Note: the PDK is modified. The flow below ran on IHP SG13G2 with a modified .lib file, in which the cells' delays, pin capacitances and power were randomly rescaled. The results are therefore not those of the original IHP SG13G2. The other PDK files (.lef, .gds, wire RC) are unchanged.

**src/rtl/btn_conditioner.sv**
```systemverilog
// btn_conditioner: per-channel synchroniser, debouncer, press/release pulse generator
// and optional auto-repeat for the board push-buttons.
module btn_conditioner #(
   parameter int               N_BTN        = 5,
   parameter int               DB_CYCLES    = 1_000_000,
   parameter int               REPEAT_DELAY = 50_000_000,
   parameter int               REPEAT_RATE  = 10_000_000,
   parameter logic [N_BTN-1:0] REPEAT_MASK  = '0
) (
   input  logic             CLK100MHZ,
   input  logic             reset,
   input  logic             enable,
   input  logic [N_BTN-1:0] btn_in,
   output logic [N_BTN-1:0] btn_level,
   output logic [N_BTN-1:0] btn_press,
   output logic [N_BTN-1:0] btn_release
);
   localparam int DBW     = $clog2(DB_CYCLES + 1);
   localparam int RPT_MAX = (REPEAT_DELAY > REPEAT_RATE) ? REPEAT_DELAY : REPEAT_RATE;
   localparam int RW      = $clog2(RPT_MAX + 1);
   localparam logic [DBW-1:0] DB_LAST = DBW'(DB_CYCLES - 1);
   localparam logic [RW-1:0]  RD_LAST = RW'(REPEAT_DELAY - 1);
   localparam logic [RW-1:0]  RR_LAST = RW'(REPEAT_RATE - 1);

   typedef enum logic [1:0] {IDLE, WAIT, RPT} rpt_state_e;

   for (genvar i = 0; i < N_BTN; i++) begin : g_ch
      logic           s1_q, s2_q, stable_q, stable_d;
      logic           press_q, press_d, release_q, release_d;
      logic           accept, rpt_fire;
      logic [DBW-1:0] db_cnt_q, db_cnt_d;
      logic [RW-1:0]  rpt_cnt_q, rpt_cnt_d;
      rpt_state_e     state_q, state_d;

      always_comb begin
         accept    = (s2_q != stable_q) && (db_cnt_q == DB_LAST);
         stable_d  = accept ? s2_q : stable_q;
         db_cnt_d  = (s2_q == stable_q || accept) ? '0 : db_cnt_q + 1'b1;
         state_d   = state_q;
         rpt_cnt_d = rpt_cnt_q + 1'b1;
         rpt_fire  = 1'b0;
         // Looking at stable_d lets a release on a repeat boundary suppress that repeat.
         if (!REPEAT_MASK[i] || !enable || !stable_d) begin
            state_d   = IDLE;
            rpt_cnt_d = '0;
         end else if (state_q == IDLE) begin
            rpt_cnt_d = '0;
            state_d   = accept ? WAIT : IDLE;
         end else if (rpt_cnt_q == ((state_q == WAIT) ? RD_LAST : RR_LAST)) begin
            rpt_fire  = 1'b1;
            rpt_cnt_d = '0;
            state_d   = RPT;
         end
         press_d   = enable && ((accept && s2_q) || rpt_fire);
         release_d = enable && accept && !s2_q;
      end

      always_ff @(posedge CLK100MHZ or posedge reset) begin
         if (reset) begin
            s1_q      <= 1'b0;
            s2_q      <= 1'b0;
            stable_q  <= 1'b0;
            press_q   <= 1'b0;
            release_q <= 1'b0;
            db_cnt_q  <= '0;
            rpt_cnt_q <= '0;
            state_q   <= IDLE;
         end else begin
            s1_q      <= btn_in[i];
            s2_q      <= s1_q;
            stable_q  <= stable_d;
            press_q   <= press_d;
            release_q <= release_d;
            db_cnt_q  <= db_cnt_d;
            rpt_cnt_q <= rpt_cnt_d;
            state_q   <= state_d;
         end
      end

      assign btn_level[i]   = stable_q;
      assign btn_press[i]   = press_q;
      assign btn_release[i] = release_q;
   end
endmodule

```
**config.mk**
```make
export PLATFORM = ihp-sg13g2
export DESIGN_NAME = btn_conditioner
export DESIGN_NICKNAME = d
export VERILOG_FILES = /design/src/rtl/btn_conditioner.sv
export SDC_FILE = /design/constraint.sdc
export NUM_CORES = 1
export LEC_CHECK = 0
export ABC_AREA = 1
export BUFFER_PORTS_ARGS = -buffer_cell sg13g2_buf_2
export CORE_MARGIN = 35
export CORE_UTILIZATION = 54
export DETAILED_ROUTE_END_ITERATION = 10
export LIB_FILES = /design/modified/sg13g2_stdcell_typ_1p20V_25C.lib
export PLACE_DENSITY = 0.89
export RECOVER_POWER = 25
export SLEW_MARGIN = 20
export SYNTH_ARGS = -nofsm -noshare
export SYNTH_HDL_FRONTEND = slang
export SYNTH_SLANG_ARGS = --single-unit
```
**constraint.sdc**
```tcl
create_clock -name CLK100MHZ -period 2.7 [get_ports CLK100MHZ]
set_input_delay 0.405 -clock CLK100MHZ [delete_from_list [all_inputs] [get_ports CLK100MHZ]]
set_output_delay 0.405 -clock CLK100MHZ [all_outputs]
set_load 0.01 [all_outputs]
```
**ihp-sg13g2_excerpts/config.mk**
```make
# Some lines of ihp-sg13g2/config.mk
# The design's config.mk overrides what is set with ?=.
export DONT_USE_CELLS += \
sg13g2_lgcp_1 \
sg13g2_sighold \
sg13g2_slgcp_1 \
sg13g2_dfrbp_2
export IO_PLACER_V ?= Metal2
export IO_PLACER_H ?= Metal3
export MIN_ROUTING_LAYER    ?= Metal2
export MAX_ROUTING_LAYER    ?= Metal5
```
**ihp-sg13g2_excerpts/tech.lef**
```lef
# Some lines of ihp-sg13g2/lef/sg13g2_tech.lef
LAYER Metal1
  TYPE ROUTING ;
  DIRECTION HORIZONTAL ;
  PITCH 0.42 ;
  WIDTH 0.16 ;
END Metal1
LAYER Metal2
  TYPE ROUTING ;
  DIRECTION VERTICAL ;
  PITCH 0.48 ;
  WIDTH 0.20 ;
END Metal2
LAYER Metal3
  TYPE ROUTING ;
  DIRECTION HORIZONTAL ;
  PITCH 0.42 ;
  WIDTH 0.20 ;
END Metal3
LAYER Metal4
  TYPE ROUTING ;
  DIRECTION VERTICAL ;
  PITCH 0.48 ;
  WIDTH 0.20 ;
END Metal4
LAYER Metal5
  TYPE ROUTING ;
  DIRECTION HORIZONTAL ;
  PITCH 0.42 ;
  WIDTH 0.20 ;
END Metal5
# Some lines of ihp-sg13g2/lef/sg13g2_stdcell.lef
SITE CoreSite
  CLASS CORE ;
  SIZE 0.48 BY 3.78 ;
END CoreSite
```
**ihp-sg13g2_excerpts/setRC.tcl**
```tcl
# Some lines of ihp-sg13g2/setRC.tcl
# Resistance in kohm and capacitance in pF, per um of wire. Final timing uses extracted values instead.
set_layer_rc -layer Metal2 -resistance 2.53519E-03 -capacitance 1.69121E-04
set_layer_rc -layer Metal3 -resistance 1.54329E-03 -capacitance 1.82832E-04
set_layer_rc -layer Metal4 -resistance 6.31424E-04 -capacitance 1.66454E-04
set_layer_rc -layer Metal5 -resistance 6.84051E-04 -capacitance 8.57431E-05
set_wire_rc -signal -resistance 2.07259E-03 -capacitance 1.73072E-04
set_wire_rc -clock -resistance 2.48603E-03 -capacitance 1.44812E-04
```
**ihp-sg13g2_excerpts/modified/cells.lib**
```liberty
/* Modified .lib (not the original IHP SG13G2 values) */
/* An excerpt, not the whole library; the values are the modified ones that the flow read. It holds,
   for a selection of cell families, the type with the most instances after synthesis (run 1). Some
   cells of the worst setup path after layout (run 1) are included. Some of that path's arcs have
   their delay table, with only the index points near the path's slews and loads. Further tables are
   examples, with their first few index points only. Other cells, attributes and tables are omitted.
   */
/* /design/modified/sg13g2_stdcell_typ_1p20V_25C.lib (modified) */
library (sg13g2_stdcell_typ_1p20V_25C) {
  delay_model : table_lookup;
  capacitive_load_unit (1,pf);
  leakage_power_unit : "1pW";
  time_unit : "1ns";
  voltage_unit : "1V";
  input_threshold_pct_fall : 50;
  input_threshold_pct_rise : 50;
  nom_voltage : 1.2;
  output_threshold_pct_fall : 50;
  output_threshold_pct_rise : 50;
  slew_lower_threshold_pct_fall : 20;
  slew_lower_threshold_pct_rise : 20;
  slew_upper_threshold_pct_fall : 80;
  slew_upper_threshold_pct_rise : 80;
  power_lut_template (POWER_7x7ds1) {
    variable_1 : input_transition_time;
    variable_2 : total_output_net_capacitance;
  }
  lu_table_template (TIMING_DELAY_7x7ds1) {
    variable_1 : input_net_transition;
    variable_2 : total_output_net_capacitance;
  }
  power_lut_template (passive_POWER_7x1ds1) {
    variable_1 : input_transition_time;
  }
  cell (sg13g2_a21oi_1) {
    area : 9.072;
    cell_leakage_power : 123.635;
    pin (Y) {
      direction : "output";
      function : "!((A1*A2)+B1)";
      max_capacitance : 0.3;
      timing () {
        related_pin : "A1";
        timing_sense : negative_unate;
        timing_type : combinational;
        cell_rise (TIMING_DELAY_7x7ds1) {
          index_1 ("0.0186, 0.0966, 0.174");
          index_2 ("0.001, 0.0234, 0.039");
          values ( \
            "0.0516012, 0.196573, 0.29561", \
            "0.0799126, 0.232278, 0.331781", \
            "0.0954103, 0.262297, 0.363066" \
          );
        }
      }
    }
    pin (A1) {
      direction : "input";
      capacitance : 0.00343587;
    }
    pin (A2) {
      direction : "input";
      capacitance : 0.00347642;
    }
    pin (B1) {
      direction : "input";
      capacitance : 0.00328125;
    }
  }
  cell (sg13g2_and3_1) {
    area : 12.7008;
    cell_leakage_power : 261.058;
    pin (X) {
      direction : "output";
      function : "(A*B*C)";
      max_capacitance : 0.3;
      timing () {
        related_pin : "A";
        timing_sense : positive_unate;
        timing_type : combinational;
        cell_rise (TIMING_DELAY_7x7ds1) {
          index_1 ("0.0186, 0.0966");
          index_2 ("0.001, 0.0234, 0.039");
          values ( \
            "0.0836074, 0.153922, 0.194808", \
            "0.113181, 0.183971, 0.225124" \
          );
        }
      }
    }
    pin (A) {
      direction : "input";
      capacitance : 0.00337251;
    }
    pin (B) {
      direction : "input";
      capacitance : 0.00334417;
    }
    pin (C) {
      direction : "input";
      capacitance : 0.0033549;
    }
  }
  cell (sg13g2_buf_1) {
    area : 7.2576;
    cell_leakage_power : 132.38;
    pin (X) {
      direction : "output";
      function : "A";
      max_capacitance : 0.3;
      timing () {
        related_pin : "A";
        timing_sense : positive_unate;
        timing_type : combinational;
        cell_rise (TIMING_DELAY_7x7ds1) {
          index_1 ("0.0186, 0.0966");
          index_2 ("0.001, 0.0234");
          values ( \
            "0.0397607, 0.092252", \
            "0.0663794, 0.119382" \
          );
        }
      }
    }
    pin (A) {
      direction : "input";
      capacitance : 0.00287451;
    }
  }
  cell (sg13g2_dfrbpq_1) {
    area : 48.9888;
    cell_leakage_power : 934.244;
    pin (Q) {
      direction : "output";
      function : "IQ";
      max_capacitance : 0.3;
      timing () {
        related_pin : "CLK";
        timing_sense : non_unate;
        timing_type : rising_edge;
        cell_rise (TIMING_DELAY_7x7ds1) {
          index_1 ("0.0186, 0.0966");
          index_2 ("0.001, 0.0234");
          values ( \
            "0.142244, 0.201616", \
            "0.176434, 0.236329" \
          );
        }
      }
    }
    pin (CLK) {
      direction : "input";
      capacitance : 0.00332362;
      internal_power () {
        rise_power (passive_POWER_7x1ds1) {
          index_1 ("0.0186, 0.0966, 0.174");
          values ( \
            "0.0125934, 0.012153, 0.0121831" \
          );
        }
      }
    }
    pin (D) {
      direction : "input";
      capacitance : 0.00170354;
    }
    pin (RESET_B) {
      direction : "input";
      capacitance : 0.00610399;
    }
    ff (IQ,IQN) {
      clear : "RESET_B'";
      clocked_on : "CLK";
      next_state : "D";
    }
  }
  cell (sg13g2_inv_1) {
    area : 5.4432;
    cell_leakage_power : 54.8128;
    pin (Y) {
      direction : "output";
      function : "!(A)";
      max_capacitance : 0.3;
      timing () {
        related_pin : "A";
        timing_sense : negative_unate;
        timing_type : combinational;
        cell_rise (TIMING_DELAY_7x7ds1) {
          index_1 ("0.0186, 0.0966, 0.174");
          index_2 ("0.001, 0.0234");
          values ( \
            "0.0170687, 0.0704644", \
            "0.0330617, 0.105725", \
            "0.0410512, 0.133655" \
          );
        }
      }
      internal_power () {
        related_pin : "A";
        rise_power (POWER_7x7ds1) {
          index_1 ("0.0186, 0.0966, 0.174");
          index_2 ("0.001, 0.0234, 0.039");
          values ( \
            "0.00170057, 0.00218683, 0.00218015", \
            "0.00170007, 0.00191615, 0.00200201", \
            "0.00190557, 0.00185377, 0.00190564" \
          );
        }
      }
    }
    pin (A) {
      direction : "input";
      capacitance : 0.00381371;
    }
  }
  cell (sg13g2_nand2_1) {
    area : 7.2576;
    cell_leakage_power : 82.8705;
    pin (Y) {
      direction : "output";
      function : "!(A*B)";
      max_capacitance : 0.3;
      timing () {
        related_pin : "B";
        timing_sense : negative_unate;
        timing_type : combinational;
        cell_fall (TIMING_DELAY_7x7ds1) {
          index_1 ("0.0186, 0.0966");
          index_2 ("0.001, 0.0234");
          values ( \
            "0.0259451, 0.0948495", \
            "0.0441739, 0.122144" \
          );
        }
      }
      internal_power () {
        related_pin : "B";
        rise_power (POWER_7x7ds1) {
          index_1 ("0.0186, 0.0966, 0.174");
          index_2 ("0.001, 0.0234, 0.039");
          values ( \
            "0.00299231, 0.00321864, 0.00318078", \
            "0.0027583, 0.00300982, 0.00301779", \
            "0.00293676, 0.00291522, 0.00297214" \
          );
        }
      }
    }
    pin (A) {
      direction : "input";
      capacitance : 0.00288593;
    }
    pin (B) {
      direction : "input";
      capacitance : 0.00297812;
    }
  }
  cell (sg13g2_nand2_2) {
    area : 10.8864;
    pin (Y) {
      direction : "output";
      function : "!(A*B)";
      max_capacitance : 0.6;
      timing () {
        related_pin : "A";
        timing_sense : negative_unate;
        timing_type : combinational;
        cell_fall (TIMING_DELAY_7x7ds1) {
          index_1 ("0.0186, 0.0966");
          index_2 ("0.001, 0.0468");
          values ( \
            "0.0205417, 0.0950804", \
            "0.0360115, 0.125715" \
          );
        }
      }
    }
    pin (A) {
      direction : "input";
      capacitance : 0.00559162;
    }
    pin (B) {
      direction : "input";
      capacitance : 0.00571313;
    }
  }
  cell (sg13g2_nand3_1) {
    area : 9.072;
    pin (Y) {
      direction : "output";
      function : "!(A*B*C)";
      max_capacitance : 0.3;
      timing () {
        related_pin : "A";
        timing_sense : negative_unate;
        timing_type : combinational;
        cell_fall (TIMING_DELAY_7x7ds1) {
          index_1 ("0.0966, 0.174");
          index_2 ("0.001, 0.0234");
          values ( \
            "0.0513712, 0.16064", \
            "0.0633686, 0.186723" \
          );
        }
      }
    }
    pin (A) {
      direction : "input";
      capacitance : 0.00287977;
    }
    pin (B) {
      direction : "input";
      capacitance : 0.00300949;
    }
    pin (C) {
      direction : "input";
      capacitance : 0.00297917;
    }
  }
  cell (sg13g2_nand4_1) {
    area : 10.8864;
    pin (Y) {
      direction : "output";
      function : "!(A*B*C*D)";
      max_capacitance : 0.3;
      timing () {
        related_pin : "A";
        timing_sense : negative_unate;
        timing_type : combinational;
        cell_fall (TIMING_DELAY_7x7ds1) {
          index_1 ("0.0186, 0.0966, 0.174");
          index_2 ("0.001, 0.0234, 0.039");
          values ( \
            "0.0422852, 0.174795, 0.265449", \
            "0.06163, 0.199431, 0.290424", \
            "0.0752602, 0.224031, 0.315597" \
          );
        }
      }
    }
    pin (A) {
      direction : "input";
      capacitance : 0.00287103;
    }
    pin (B) {
      direction : "input";
      capacitance : 0.00301034;
    }
    pin (C) {
      direction : "input";
      capacitance : 0.00302907;
    }
    pin (D) {
      direction : "input";
      capacitance : 0.00299934;
    }
  }
  cell (sg13g2_nor2_1) {
    area : 7.2576;
    cell_leakage_power : 72.9727;
    pin (Y) {
      direction : "output";
      function : "!(A+B)";
      max_capacitance : 0.3;
      timing () {
        related_pin : "B";
        timing_sense : negative_unate;
        timing_type : combinational;
        cell_rise (TIMING_DELAY_7x7ds1) {
          index_1 ("0.0186, 0.0966");
          index_2 ("0.001, 0.0234");
          values ( \
            "0.0322538, 0.152774", \
            "0.0530697, 0.184901" \
          );
        }
      }
    }
    pin (A) {
      direction : "input";
      capacitance : 0.00319271;
    }
    pin (B) {
      direction : "input";
      capacitance : 0.00306501;
    }
  }
  cell (sg13g2_o21ai_1) {
    area : 9.072;
    cell_leakage_power : 122.841;
    pin (Y) {
      direction : "output";
      function : "!((A1+A2)*B1)";
      max_capacitance : 0.3;
      timing () {
        related_pin : "A1";
        timing_sense : negative_unate;
        timing_type : combinational;
        cell_rise (TIMING_DELAY_7x7ds1) {
          index_1 ("0.0186, 0.0966, 0.174");
          index_2 ("0.001, 0.0234, 0.039");
          values ( \
            "0.0427786, 0.143121, 0.21183", \
            "0.0610229, 0.16386, 0.23275", \
            "0.0728858, 0.18161, 0.250751" \
          );
        }
      }
    }
    pin (A1) {
      direction : "input";
      capacitance : 0.00492246;
    }
    pin (A2) {
      direction : "input";
      capacitance : 0.00487728;
    }
    pin (B1) {
      direction : "input";
      capacitance : 0.00468606;
    }
  }
  cell (sg13g2_or2_1) {
    area : 9.072;
    cell_leakage_power : 144.768;
    pin (X) {
      direction : "output";
      function : "(A+B)";
      max_capacitance : 0.3;
      timing () {
        related_pin : "A";
        timing_sense : positive_unate;
        timing_type : combinational;
        cell_rise (TIMING_DELAY_7x7ds1) {
          index_1 ("0.0186, 0.0966, 0.174");
          index_2 ("0.001, 0.0234, 0.039");
          values ( \
            "0.0462207, 0.10032, 0.135935", \
            "0.0766949, 0.131223, 0.166881", \
            "0.0963475, 0.151588, 0.187213" \
          );
        }
      }
    }
    pin (A) {
      direction : "input";
      capacitance : 0.00239469;
    }
    pin (B) {
      direction : "input";
      capacitance : 0.00222821;
    }
  }
  cell (sg13g2_xor2_1) {
    area : 14.5152;
    cell_leakage_power : 299.404;
    pin (X) {
      direction : "output";
      function : "(A^B)";
      max_capacitance : 0.3;
      timing () {
        related_pin : "A";
        timing_sense : non_unate;
        timing_type : combinational;
        cell_rise (TIMING_DELAY_7x7ds1) {
          index_1 ("0.0186, 0.0966");
          index_2 ("0.001, 0.0234, 0.039");
          values ( \
            "0.0687097, 0.22308, 0.328809", \
            "0.102187, 0.261807, 0.36788" \
          );
        }
      }
    }
    pin (A) {
      direction : "input";
      capacitance : 0.00700923;
    }
    pin (B) {
      direction : "input";
      capacitance : 0.00626544;
    }
  }
}
```
(results with the modified .lib)
# The excerpt's cells in the synthesized netlist (run 1)
# synth_cells_by_type
cell,count,area_um2
inv_1,136,740.3
dfrbpq_1,125,6123.6
nand2_1,106,769.3
nor2_1,38,275.8
a21oi_1,28,254.0
nand3_1,27,244.9
nand4_1,23,250.4
and3_1,21,266.7
buf_1,20,145.2
o21ai_1,16,145.2
or2_1,8,72.6
nand2_2,7,76.2
xor2_1,5,72.6
other types (9),95,972.5
all cells,655,10409.2

# Cell delays on the worst setup path of the routed design (run 1)
# With extracted wires. A load is pins plus wire; the timer also models wire resistance, so a delay can differ from the table's value at that load.
# layout_path_start
path_kind,reg-to-reg
launch_clk_at_ns,0.3148
# layout_arcs
cell,arc,edge_in_out,wire_delay_in_ns,input_slew_ns,fanout,load_cap_pF,cell_delay_ns,out_arrival_ns
dfrbpq_1,CLK -> Q,rise -> rise,0.0000,0.0178,2,0.0093,0.1638,0.4786
nand2_1,B -> Y,rise -> fall,0.0001,0.0431,3,0.0173,0.0838,0.5625
nor2_1,B -> Y,fall -> rise,0.0002,0.0810,2,0.0100,0.1011,0.6638
nand4_1,A -> Y,rise -> fall,0.0001,0.0959,4,0.0192,0.1736,0.8375
nor2_2,B -> Y,fall -> rise,0.0002,0.1774,3,0.0177,0.1246,0.9622
nand4_1,A -> Y,rise -> fall,0.0002,0.1042,3,0.0170,0.1617,1.1241
nor2_2,B -> Y,fall -> rise,0.0003,0.1609,4,0.0186,0.1239,1.2483
nand4_1,A -> Y,rise -> fall,0.0002,0.1049,3,0.0153,0.1520,1.4005
nor2_2,B -> Y,fall -> rise,0.0002,0.1489,5,0.0237,0.1394,1.5400
nand3_1,A -> Y,rise -> fall,0.0002,0.1168,3,0.0102,0.1011,1.6413
nand2_1,A -> Y,fall -> rise,0.0000,0.0861,1,0.0084,0.0505,1.6919
nand2_2,A -> Y,rise -> fall,0.0001,0.0403,1,0.0091,0.0387,1.7307
nor2_2,B -> Y,fall -> rise,0.0001,0.0334,1,0.0022,0.0353,1.7661
# layout_path_end
arrival_time_ns,1.7661
t_required_ns,2.9100
slack_ns,1.1438

(results with the modified .lib)
==> impl_table.tex, run 1 <==
\begin{tabular}{lr}
\hline
Metric & Value \\
\hline
\multicolumn{2}{l}{\textbf{Run status}} \\
Status & finished with violations \\
Violated checks & fanout limit \\
\multicolumn{2}{l}{\textbf{Placement}} \\
Cell Count Post-Placement & 687 \\
Final weighted congestion in routability-driven placement & 0.490 \\
Half-perimeter wire length of the detailed placement result & 11.3 mm \\
Placed Area & 0.0107 mm2 \\
Count of input and output buffers & 22 \\
\multicolumn{2}{l}{\textbf{Die}} \\
Die height & 209 um \\
IO Count & 23 \\
Effective utilization at floorplan & 56.7\% \\
\# Taps & 0 \\
Floorplan die width & 209 um \\
Total number of placement rows & 35 \\
Die area & 0.0436 mm2 \\
Core Area & 0.0184 mm2 \\
\multicolumn{2}{l}{\textbf{Min path}} \\
Worst Hold Class & input port to register \\
Cell depth of the worst hold path & 1 \\
Worst Hold End & g\_ch[3].s1\_q\$\_DFF\_PP0\_ \\
Hold\_sp & btn\_in[3] \\
\multicolumn{2}{l}{\textbf{Power}} \\
Part of the power in the clock network & 56.4\% \\
Leakage power total & 635 nW \\
Maximum VDD drop & 12.3 mV \\
Internal portion of total power & 6.00 mW \\
Power density over the cells & 564 mW/mm2 \\
Fraction of power spent switching nets & 12.8\% \\
Flop pwr share & 42.1\% \\
Switching power & 0.880 mW \\
Portion of total power attributed to combinational logic & 1.5\% \\
\multicolumn{2}{l}{\textbf{Timing}} \\
Setup total negative slack & 0 ns \\
Final worst-path cycle share & 57.6\% \\
Relative slew slack & 90.4\% \\
Final hold slack & 0.166 ns \\
Slew at the pin closest to its max-slew limit & 0.241 ns \\
Final critical delay including setup and external delays & 1.56 ns \\
Final slew viol count & 0 \\
Max-fanout violation count & 1 \\
Final hold viol count & 0 \\
RSZ-0062 raised after global routing & no \\
Max Freq & 0.643 GHz \\
Setup clock skew after layout & 0.00879 ns \\
Final setup violation count & 0 \\
\multicolumn{2}{l}{\textbf{Route}} \\
Total wire length after detailed routing & 16.2 mm \\
Per-cell routed wire length & 21.9 um \\
Number of nets still failing antenna checks after routing & 0 \\
Length of the first detailed-routing pass in iterations & 5 \\
DR iter-0 viols & 269 \\
Number of remaining DRC errors & 0 \\
Number of vias per cell after detailed routing & 6.00 \\
Via count & 4431 \\
\multicolumn{2}{l}{\textbf{Yosys}} \\
Synth top cells by count & sg13g2\_inv\_1 (136), sg13g2\_dfrbpq\_1 (125), sg13g2\_nand2\_1 (106) \\
Portion of the post-synthesis area used by sequential elements & 58.8\% \\
Syn Area/Cell & 15.9 um2 \\
Most used flip-flop cell after synthesis & sg13g2\_dfrbpq\_1 \\
Cell with the most instances after synthesis & sg13g2\_inv\_1 \\
Yosys warnings & 1 \\
Post-synthesis instance area & 0.0104 mm2 \\
Cell types with the largest area share after synthesis & sg13g2\_dfrbpq\_1 (59\%), sg13g2\_nand2\_1 (7.4\%), sg13g2\_inv\_1 (7.1\%), sg13g2\_nor2\_1 (2.6\%), sg13g2\_nand2b\_1 (2.6\%) \\
Post-synthesis net count & 663 \\
Register bit count reported by yosys & 125 \\
Number of cells produced by synthesis & 655 \\
Area share of the leading cell type in the synthesized netlist & 58.8\% \\
Distinct cells, synth & 22 \\
Largest area contributor in the netlist & sg13g2\_dfrbpq\_1 \\
\multicolumn{2}{l}{\textbf{Final layout}} \\
Final \#Nets & 746 \\
Area of combinational cells with multiple inputs & 0.00338 mm2 \\
Storage cell area & 0.00612 mm2 \\
Final instance area & 0.0122 mm2 \\
Layout fillers & 782 \\
Final antenna diode count & 0 \\
Layout area overhead & 17.2\% \\
Fraction of layout instances using a drive strength above 1 & 12.9\% \\
Final Non-Filler Cells & 739 \\
\multicolumn{2}{l}{\textbf{GRT}} \\
Remaining global-route overflow & 0 \\
Initial antenna violation count & 0 \\
Wire length of the first global-routing pass & 26.3 mm \\
Number of global-route vias before repair & 4390 \\
Gr usage total & 4.93\% \\
Pin count of the biggest net entering global routing & 17 \\
\multicolumn{2}{l}{\textbf{Clock tree}} \\
Post-cts hold buffer count & 0 \\
Insertion delay to the later sink of the worst-skew pair & 0.31 ns \\
Clock Tree Root & sg13g2\_buf\_8 \\
Number of resized instances in the post-cts repair step & 0 \\
H-tree level count & 5 \\
Post-CTS setup buffer count & 0 \\
TritonCTS clock tree & done \\
Clock transition at the register clock pins on the worst setup and hold paths after CTS & 0.02 ns \\
Cts bufs inserted & 49 \\
Sinks on the clock net & 125 \\
Clock tree buffer depth & 3 \\
\multicolumn{2}{l}{\textbf{Critical path}} \\
Type of destination of the critical path & register \\
Register-to-register setup slack & 1.14 ns \\
Depth of the worst register-to-register path & 12 \\
Critical path data arrival time & 1.77 ns \\
Required arrival time at the worst endpoint & 2.91 ns \\
Reg2Reg Capture Point & g\_ch[0].db\_cnt\_q[19]\$\_DFF\_PP0\_ \\
Setup crit start kind & register \\
Kind of critical path & register to register \\
Worst flop-to-flop path startpoint & g\_ch[0].db\_cnt\_q[0]\$\_DFF\_PP0\_ \\
Largest fanout on the critical path & 5 \\
\multicolumn{2}{l}{\textbf{Run}} \\
Count of maximum capacitance violations & 0 \\
\hline
\end{tabular}
-- how the worst max path moves through the flow --
stage | startpoint | end | slack, ns | depth (start not counted)
after floorplan | reset | g_ch[0].db_cnt_q[0]$_DFF_PP0_ | 0.01 | 1
after global placement | reset | g_ch[4].db_cnt_q[3]$_DFF_PP0_ | 1.32 | 5
after detailed placement | g_ch[3].db_cnt_q[0]$_DFF_PP0_ | g_ch[3].db_cnt_q[18]$_DFF_PP0_ | 1.25 | 12
after CTS | g_ch[3].db_cnt_q[0]$_DFF_PP0_ | g_ch[3].db_cnt_q[18]$_DFF_PP0_ | 1.23 | 12
after global routing | g_ch[2].db_cnt_q[1]$_DFF_PP0_ | g_ch[2].db_cnt_q[19]$_DFF_PP0_ | 1.02 | 12
final | g_ch[0].db_cnt_q[0]$_DFF_PP0_ | g_ch[0].db_cnt_q[19]$_DFF_PP0_ | 1.14 | 12
-- final cells by class --
| type | count | share of cell area, % |
|---|---|---|
| Multi-Input combinational cell | 374 | 27.7 |
| Clock buffer | 52 | 12.6 |
| Inverter | 136 | 6.07 |
| Timing Repair Buffer | 52 | 3.42 |
| Sequential cell | 125 | 50.2 |
-- cell usage in the layout (no fill, tap or decap), types with 8 or more instances in the layout --
cell             Yosys  routed
sg13g2_nand2_1     106     108
sg13g2_buf_2         0      25
sg13g2_nor2b_1      15      15
sg13g2_a21oi_1      28      28
sg13g2_nor2_2       15      12
sg13g2_inv_1       136     136
sg13g2_buf_8         0      33
sg13g2_dfrbpq_1    125     125
sg13g2_nand3_1      27      27
sg13g2_buf_16        0      16
sg13g2_nor4_1       13      13
sg13g2_nand2b_1     30      30
sg13g2_and3_1       21      21
sg13g2_buf_1        20      30
sg13g2_or2_1         8       8
sg13g2_o21ai_1      16      16
sg13g2_nand4_1      23      23
sg13g2_nor2_1       38      41
sg13g2_nand3b_1      8       8
-- worst max-delay path, stage by stage (launching register included) --
cell	delay, ns
sg13g2_dfrbpq_1	0.16
sg13g2_nand2_1	0.08
sg13g2_nor2_1	0.10
sg13g2_nand4_1	0.17
sg13g2_nor2_2	0.12
sg13g2_nand4_1	0.16
sg13g2_nor2_2	0.12
sg13g2_nand4_1	0.15
sg13g2_nor2_2	0.14
sg13g2_nand3_1	0.10
sg13g2_nand2_1	0.05
sg13g2_nand2_2	0.04
sg13g2_nor2_2	0.04
-- layer usage --
layer / wire length [um] / vias up / global-route usage [%]
Metal5: 0 / - / 0
Metal3: 6320 / 119 / 7.14
Metal1: - / 2311 / -
Metal2: 9250 / 2001 / 13.2
Metal4: 584 / 0 / 0
-- registers in the layout (all words and copies together), names as in the netlist --
signal          cells
g_ch.stable_q       5
g_ch.s2_q           5
g_ch.s1_q           5
g_ch.release_q      5
g_ch.press_q        5
g_ch.db_cnt_q     100
-- power groups by stage --
stage	logic [mW]	clock network [mW]	registers, mW
2_1_floorplan	0.0698	0	2.92
3_3_place_gp	0.0989	0	2.91
3_5_place_dp	0.103	0	2.91
4_1_cts	0.104	3.89	2.89
5_1_grt	0.114	3.99	2.89
6_report	0.104	3.88	2.89
-- per-stage QoR --
step	util [%]	power (mW)	setup WS, ns
floorplan	-	2.99	0.0102
global placement	58.2	3.01	1.32
detailed placement	58.2	3.01	1.25
CTS	66.5	6.89	1.23
global route	66.4	7.00	1.02
finish	66.4	6.88	1.14
-- cell families after synthesis --
kind of cell | synth area share [%]
compound gates | 3.83
buf+inv | 8.51
simple gates | 28.1
flops | 58.8
xor+xnor | 0.697
(Power assumes the default switching activity.)
==> run 2, diff against run 1 <==
--- a/config.mk
+++ b/config.mk
@@ -8,10 +8,10 @@
 export ABC_AREA = 1
 export BUFFER_PORTS_ARGS = -buffer_cell sg13g2_buf_2
 export CORE_MARGIN = 35
-export CORE_UTILIZATION = 54
+export CORE_UTILIZATION = 55
 export DETAILED_ROUTE_END_ITERATION = 10
 export LIB_FILES = /design/modified/sg13g2_stdcell_typ_1p20V_25C.lib
-export PLACE_DENSITY = 0.89
+export PLACE_DENSITY = 0.87
 export RECOVER_POWER = 25
 export SLEW_MARGIN = 20
 export SYNTH_ARGS = -nofsm -noshare
==> constraint.sdc (replaced) <==
create_clock -name CLK100MHZ -period 1.5 [get_ports CLK100MHZ]
set_input_delay 0.225 -clock CLK100MHZ [delete_from_list [all_inputs] [get_ports CLK100MHZ]]
set_output_delay 0.225 -clock CLK100MHZ [all_outputs]
set_load 0.01 [all_outputs]
(results with the modified .lib)
==> run 2 against run 1 <==
  * The run still ends with fanout limit unresolved
  * Setup slack worse by 1.1 ns
  * Critical endpoint is now g_ch[0].db_cnt_q[18]$_DFF_PP0_
  * Clock skew down 0.0033 ns
  * Sequential cell count unchanged
  * Wire length down 1.2%
  * Highest routed layer is now Metal5
  * Total power up 35%
  * Via count up 2.0%
  * Combinational power up 94%
==> impl_table.tex, run 2 (same netlist as run 1, synthesis figures left out) <==
\begin{tabular}{lr}
\hline
Metric & Value \\
\hline
\multicolumn{2}{l}{\textbf{Clock tree}} \\
Clock transition at the register clock pins on the worst setup and hold paths after CTS & 0.03 ns (about the same) \\
Sinks on the clock net & 125 (unchanged) \\
Insertion delay to the later sink of the worst-skew pair & 0.36 ns (+0.05 ns) \\
TritonCTS clock tree & done \\
Clock Tree Root & sg13g2\_buf\_4 \\
Cts bufs inserted & 49 (unchanged) \\
H-tree level count & 5 (unchanged) \\
Clock tree buffer depth & 3 (unchanged) \\
\multicolumn{2}{l}{\textbf{Route}} \\
Length of the first detailed-routing pass in iterations & 5 (unchanged) \\
Number of remaining DRC errors & 0 (unchanged) \\
Total wire length after detailed routing & 16.0 mm (-1.2\%) \\
Number of nets still failing antenna checks after routing & 0 (unchanged) \\
DR iter-0 viols & 249 (-7.4\%) \\
Number of vias per cell after detailed routing & 5.91 (-1.5\%) \\
Per-cell routed wire length & 20.9 um (-4.6\%) \\
Via count & 4520 (+2.0\%) \\
\multicolumn{2}{l}{\textbf{Final layout}} \\
Fraction of layout instances using a drive strength above 1 & 13.5\% (+0.61 points) \\
Final \#Nets & 772 (+3.5\%) \\
Most common cell after layout, fill and taps aside & sg13g2\_inv\_1 \\
Layout area overhead & 13.4\% \\
Final antenna diode count & 0 (unchanged) \\
Flip-flop count of the largest register after layout & 100 (unchanged) \\
Leading cell types in the layout, fill and taps excluded & sg13g2\_inv\_1 (136), sg13g2\_dfrbpq\_1 (125), sg13g2\_nand2\_1 (106) \\
Top reg by flops & g\_ch.db\_cnt\_q \\
End-of-flow core utilization & 65.0\% (-1.5 points) \\
Final instance area & 0.0118 mm2 (-3.2\%) \\
Layout fillers & 855 (+9.3\%) \\
\multicolumn{2}{l}{\textbf{Timing}} \\
Max Freq & 0.706 GHz (+9.9\%) \\
Post-route setup slack & 0.0837 ns (-1.06 ns) \\
Final worst-path cycle share & 94.4\% (+37 points) \\
Final slew viol count & 0 (unchanged) \\
Final critical delay including setup and external delays & 1.42 ns (-0.140 ns) \\
Final setup violation count & 0 (unchanged) \\
RSZ-0062 raised after global routing & yes \\
Relative slew slack & 91.6\% (+1.2 points) \\
Setup clock skew after layout & 0.00550 ns (-0.00328 ns) \\
Final hold viol count & 0 (unchanged) \\
Slew at the pin closest to its max-slew limit & 0.211 ns (-0.0298 ns) \\
Setup total negative slack & 0 ns (unchanged) \\
Max-fanout violation count & 1 (unchanged) \\
\multicolumn{2}{l}{\textbf{Die}} \\
Core Area & 0.0182 mm2 (-1.0\%) \\
Die height & 208 um (-0.61\%) \\
Floorplan die width & 208 um (-0.61\%) \\
IO Count & 23 (unchanged) \\
Die area & 0.0431 mm2 (-1.2\%) \\
Effective utilization at floorplan & 57.3\% (+0.59 points) \\
Total number of placement rows & 35 (unchanged) \\
\# Taps & 0 (unchanged) \\
\multicolumn{2}{l}{\textbf{GRT}} \\
Wire length of the first global-routing pass & 25.9 mm (-1.6\%) \\
Number of global-route vias before repair & 4414 (+0.55\%) \\
Gr usage total & 5.00\% (+0.066 points) \\
Pin count of the biggest net entering global routing & 17 (unchanged) \\
Initial antenna violation count & 0 (unchanged) \\
Remaining global-route overflow & 0 (unchanged) \\
\multicolumn{2}{l}{\textbf{Run status}} \\
Violated checks & fanout limit \\
Status & finished with violations \\
\multicolumn{2}{l}{\textbf{Power}} \\
Leakage power total & 617 nW (-2.8\%) \\
Fraction of power spent switching nets & 12.9\% (+0.080 points) \\
Internal portion of total power & 8.07 mW (+35\%) \\
Portion of total power attributed to combinational logic & 2.2\% (+0.7 points) \\
Flop pwr share & 56.1\% (+14 points) \\
Power density over the cells & 784 mW/mm2 (+39\%) \\
Switching power & 1.19 mW (+35\%) \\
Part of the power in the clock network & 41.7\% (-15 points) \\
Maximum VDD drop & 12.0 mV (-2.5\%) \\
\multicolumn{2}{l}{\textbf{Critical path}} \\
Setup crit start kind & register \\
Worst path max stage delay & 0.18 ns (about the same) \\
Required arrival time at the worst endpoint & 1.74 ns (-1.17 ns) \\
Critical path data arrival time & 1.66 ns (-0.11 ns) \\
Crit. Startpoint & g\_ch[0].db\_cnt\_q[0]\$\_DFF\_PP0\_ \\
Critical Path, Cell by Cell & nand2\_2, nor2\_2, nand4\_1, nor2\_2, nand4\_1, buf\_2, nor2\_2, nand4\_1, nor2\_2, nand3b\_1, nand2\_1, inv\_1, nor2\_1 \\
Kind of critical path & register to register \\
Largest fanout on the critical path & 5 (unchanged) \\
Critical-path cell with the highest stage delay & sg13g2\_dfrbpq\_1 \\
Worst flop-to-flop path startpoint & g\_ch[0].db\_cnt\_q[0]\$\_DFF\_PP0\_ \\
Most common cell on crit path & sg13g2\_nor2\_2 \\
Type of destination of the critical path & register \\
Register-to-register setup slack & 0.08 ns (-1.06 ns) \\
\multicolumn{2}{l}{\textbf{Placement}} \\
Pre-CTS worst setup slack & 0.0735 ns (-1.18 ns) \\
Count of input and output buffers & 22 (unchanged) \\
Placed Area & 0.0107 mm2 (+0.51\%) \\
Half-perimeter wire length of the detailed placement result & 11.2 mm (-0.74\%) \\
Final weighted congestion in routability-driven placement & 0.491 (+0.33\%) \\
\multicolumn{2}{l}{\textbf{Run}} \\
Count of maximum capacitance violations & 0 (unchanged) \\
\multicolumn{2}{l}{\textbf{Min path}} \\
Worst Hold Class & input port to register \\
Hold\_sp & enable \\
\hline
\end{tabular}
-- run 2: changes by cell type in the layout (fill, tap and decap cells not counted), moves of 3 or more --
cell,previous run,this run
sg13g2_buf_4,0,33
sg13g2_buf_1,30,48
sg13g2_buf_8,33,16
sg13g2_buf_16,16,0
sg13g2_dlygate4sd3_1,0,5
sg13g2_buf_2,25,28
sg13g2_nor2_1,41,38
sg13g2_nor2_2,12,15
-- run 2: worst max-delay path, delay by kind of cell, from the launching register on --
family | cells | cell delay, ns
flip-flops | 1 | 0.18
AND/OR/NAND/NOR | 11 | 1.01
buffers and inverters | 2 | 0.12
-- run 2: final timing paths --
check | end | cells after the start
max | g_ch[0].db_cnt_q[18]$_DFF_PP0_ | 13
min | g_ch[0].press_q$_DFF_PP0_ | 3
max reg2reg | g_ch[0].db_cnt_q[18]$_DFF_PP0_ | 13
min reg2reg | g_ch[0].s2_q$_DFF_PP0_ | 0
max in group asynchronous | g_ch[4].db_cnt_q[2]$_DFF_PP0_ | 5
min in group asynchronous | g_ch[0].release_q$_DFF_PP0_ | 2
-- run 2: layout make-up --
| type | count | area, um2 | share of cell area (%) |
|---|---|---|---|
| Sequential cell | 125 | 6120 | 51.9 |
| Multi-Input combinational cell | 374 | 3400 | 28.8 |
| Clock buffer | 52 | 884 | 7.49 |
| Inverter | 136 | 740 | 6.27 |
| Timing Repair Buffer | 78 | 657 | 5.56 |
-- run 2: routing by layer --
metal   wire length [um]  track usage (%)  vias to the layer above
Metal2              9090             12.9                     2017
Metal1                 -                -                     2367
Metal4               581           0.0816                        5
Metal5                12                0                        -
Metal3              6280             7.55                      131
-- run 2: power by group through the flow --
stage                     clock, mW  sequential, mW  combinational, mW
final                          3.86            5.20              0.202
after global routing           4.07            5.20              0.222
after CTS                      3.90            5.20              0.209
after detailed placement          0            5.24              0.193
after global placement            0            5.24              0.186
after floorplan                   0            5.24              0.126
-- run 2: what timing repair did --
action,4_1_cts,5_1_grt
setup buffers,1,16
pin swaps,0,7
hold buffers,5,0
endpoints found under the hold margin,5,0
endpoints found under the setup margin,1,19
gates cloned,0,0
gates resized for setup,0,0
-- run 2: metrics by stage --
stage / cells / hold slack (ns) / power, mW
2_1_floorplan: 655 / 0.167 / 5.37
3_3_place_gp: 691 / 0.168 / 5.43
6_report: 765 / 0.0248 / 9.26
3_5_place_dp: 691 / 0.168 / 5.43
4_1_cts: 749 / 0.0140 / 9.30
5_1_grt: 765 / 0.0128 / 9.49
==> run 3, diff against run 2 <==
--- a/config.mk
+++ b/config.mk
@@ -10,6 +10,7 @@
 export CORE_MARGIN = 35
 export CORE_UTILIZATION = 55
 export DETAILED_ROUTE_END_ITERATION = 10
+export HOLD_SLACK_MARGIN = 0.06
 export LIB_FILES = /design/modified/sg13g2_stdcell_typ_1p20V_25C.lib
 export PLACE_DENSITY = 0.87
 export RECOVER_POWER = 25
(results with the modified .lib)
==> run 3 against run 2 <==
  * The run still ends with fanout limit unresolved
  * Core utilization up 0.17 points
  * Sequential cell count unchanged
  * Hold slack better by 0.14 ns
  * Sequential share of layout area decreased by 0.13 points
  * Clock power hardly changed
  * Cell count rose by 0.39%
  * Non-clock buffer count up 3
  * Clock-buffer cell count unchanged
  * Total power about the same
  * Critical endpoint unchanged
  * Highest routed layer unchanged
==> impl_table.tex, run 3 (same netlist as run 1, synthesis figures left out) <==
\begin{tabular}{lr}
\hline
Metric & Value \\
\hline
\multicolumn{2}{l}{\textbf{Run}} \\
Count of maximum capacitance violations & 0 (unchanged) \\
\multicolumn{2}{l}{\textbf{Die}} \\
\# Taps & 0 (unchanged) \\
IO Count & 23 (unchanged) \\
Die height & 208 um (unchanged) \\
Total number of placement rows & 35 (unchanged) \\
Effective utilization at floorplan & 57.3\% (unchanged) \\
Core Area & 0.0182 mm2 (unchanged) \\
Die area & 0.0431 mm2 (unchanged) \\
Floorplan die width & 208 um (unchanged) \\
\multicolumn{2}{l}{\textbf{Clock tree}} \\
Clock tree buffer depth & 3 (unchanged) \\
Cts bufs inserted & 49 (unchanged) \\
Clock Tree Root & sg13g2\_buf\_4 \\
TritonCTS clock tree & done \\
Clock transition at the register clock pins on the worst setup and hold paths after CTS & 0.03 ns (about the same) \\
Sinks on the clock net & 125 (unchanged) \\
Number of resized instances in the post-cts repair step & 0 (unchanged) \\
Insertion delay to the later sink of the worst-skew pair & 0.36 ns (about the same) \\
H-tree level count & 5 (unchanged) \\
\multicolumn{2}{l}{\textbf{Route}} \\
DR iter-0 viols & 290 (+16\%) \\
Length of the first detailed-routing pass in iterations & 4 (-1) \\
Via count & 4557 (+0.82\%) \\
Number of remaining DRC errors & 0 (unchanged) \\
Number of vias per cell after detailed routing & 5.93 (+0.42\%) \\
Total wire length after detailed routing & 16.1 mm (+1.1\%) \\
Per-cell routed wire length & 21.0 um (+0.66\%) \\
Number of nets still failing antenna checks after routing & 0 (unchanged) \\
\multicolumn{2}{l}{\textbf{Final layout}} \\
Most common cell after layout, fill and taps aside & sg13g2\_inv\_1 \\
Flip-flop count of the largest register after layout & 100 (unchanged) \\
Leading cell types in the layout, fill and taps excluded & sg13g2\_inv\_1 (136), sg13g2\_dfrbpq\_1 (125), sg13g2\_nand2\_1 (106) \\
Fraction of layout instances using a drive strength above 1 & 13.4\% (-0.053 points) \\
Top reg by flops & g\_ch.db\_cnt\_q \\
Final antenna diode count & 0 (unchanged) \\
Final \#Nets & 775 (+0.39\%) \\
Layout area overhead & 13.7\% \\
\multicolumn{2}{l}{\textbf{Timing}} \\
Final slew viol count & 0 (unchanged) \\
Slew at the pin closest to its max-slew limit & 0.212 ns (+0.00145 ns) \\
RSZ-0062 raised after global routing & yes \\
Relative slew slack & 91.5\% (about the same) \\
Final hold viol count & 0 (unchanged) \\
Final setup violation count & 0 (unchanged) \\
Max-fanout violation count & 1 (unchanged) \\
Final hold slack & 0.163 ns (+0.138 ns) \\
Final worst-path cycle share & 95.8\% (+1.4 points) \\
Final critical delay including setup and external delays & 1.44 ns (+0.0214 ns) \\
Max Freq & 0.696 GHz (-1.5\%) \\
Setup clock skew after layout & 0.00620 ns (+0.000695 ns) \\
\multicolumn{2}{l}{\textbf{GRT}} \\
Remaining global-route overflow & 0 (unchanged) \\
Initial antenna violation count & 0 (unchanged) \\
Wire length of the first global-routing pass & 25.9 mm (about the same) \\
Number of global-route vias before repair & 4416 (+0.045\%) \\
Pin count of the biggest net entering global routing & 17 (unchanged) \\
Gr usage total & 5.00\% (about the same) \\
\multicolumn{2}{l}{\textbf{Critical path}} \\
Setup crit start kind & register \\
Largest fanout on the critical path & 5 (unchanged) \\
Kind of critical path & register to register \\
Type of destination of the critical path & register \\
Required arrival time at the worst endpoint & 1.74 ns (about the same) \\
Critical path data arrival time & 1.68 ns (+0.02 ns) \\
\multicolumn{2}{l}{\textbf{Run status}} \\
Status & finished with violations \\
Violated checks & fanout limit \\
\multicolumn{2}{l}{\textbf{Min path}} \\
Worst Hold Class & input port to async pin \\
\multicolumn{2}{l}{\textbf{Power}} \\
Leakage power total & 617 nW (about the same) \\
Power density over the cells & 783 mW/mm2 (-0.19\%) \\
Maximum VDD drop & 12.0 mV (-0.30\%) \\
Total design power & 9.27 mW (about the same) \\
\multicolumn{2}{l}{\textbf{Placement}} \\
Count of input and output buffers & 22 (unchanged) \\
Final weighted congestion in routability-driven placement & 0.491 (unchanged) \\
Half-perimeter wire length of the detailed placement result & 11.2 mm (unchanged) \\
\hline
\end{tabular}
run 3: changes by cell type in the layout (fill, tap and decap cells not counted):
| cell | delta |
|---|---|
| sg13g2_buf_1 | +2 |
| sg13g2_dlygate4sd3_1 | +1 |
run 3: layout make-up:
cell class,count,area [um2]
inverter,136,740
clock buffer,52,884
multi-input combinational,374,3400
sequential,125,6120
timing repair buffer,81,688
fill,847,6330
run 3: final timing paths:
kind | endpoint | start | cells after the start | slack (ns)
worst max register to register | g_ch[0].db_cnt_q[18]$_DFF_PP0_ | g_ch[0].db_cnt_q[0]$_DFF_PP0_ | 13 | 0.06
worst max-delay path | g_ch[0].db_cnt_q[18]$_DFF_PP0_ | g_ch[0].db_cnt_q[0]$_DFF_PP0_ | 13 | 0.06
max in group asynchronous | g_ch[4].db_cnt_q[2]$_DFF_PP0_ | reset | 5 | 0.75
worst min-delay path | g_ch[2].release_q$_DFF_PP0_ | reset | 2 | 0.16
worst min register to register | g_ch[0].s2_q$_DFF_PP0_ | g_ch[0].s1_q$_DFF_PP0_ | 0 | 0.17
min in group CLK100MHZ | g_ch[0].s2_q$_DFF_PP0_ | g_ch[0].s1_q$_DFF_PP0_ | 0 | 0.17
run 3: routing by layer:
layer	global-route usage [%]	up-vias	wire length [um]	part of all wire, %
Metal5	0	-	15	0.093
Metal4	0	2	630	3.9
Metal3	7.58	138	6330	39
Metal2	13.0	2045	9150	57
Metal1	-	2372	-	-
run 3: stage by stage:
step                      util, %  TNS, ns  std cells  setup WS, ns  area (um2)
after floorplan                 -        0        655        0.0146       10400
after global placement       59.1        0        691         0.186       10700
after detailed placement     59.1        0        691        0.0735       10700
final                        65.2        0        768        0.0623       11800
after CTS                    64.6        0        750        0.0572       11700
after global routing         65.2   -0.189        768       -0.0384       11800
run 3: worst max-delay path: stages (launching register included):
cell             delay, ns
sg13g2_dfrbpq_1       0.18
sg13g2_nand2_2        0.06
sg13g2_nor2_2         0.07
sg13g2_nand4_1        0.15
sg13g2_nor2_2         0.11
sg13g2_nand4_1        0.09
sg13g2_buf_2          0.09
sg13g2_nor2_2         0.08
sg13g2_nand4_1        0.12
sg13g2_nor2_2         0.12
sg13g2_nand3b_1       0.11
sg13g2_nand2_1        0.05
sg13g2_inv_1          0.03
sg13g2_nor2_1         0.06
run 3: what timing repair did:
action | in CTS | in global routing
setup endpoints to repair | 1 | 19
cloned | 0 | 0
hold endpoints to repair | 6 | 0
setup buffers | 1 | 18
hold buffers | 6 | 0
pin swaps | 0 | 7
run 3: power by group:
| group | switching (mW) | internal (mW) |
|---|---|---|
| Sequential | 0.0151 | 5.18 |
| Clock | 1.06 | 2.80 |
| Combinational | 0.118 | 0.0861 |
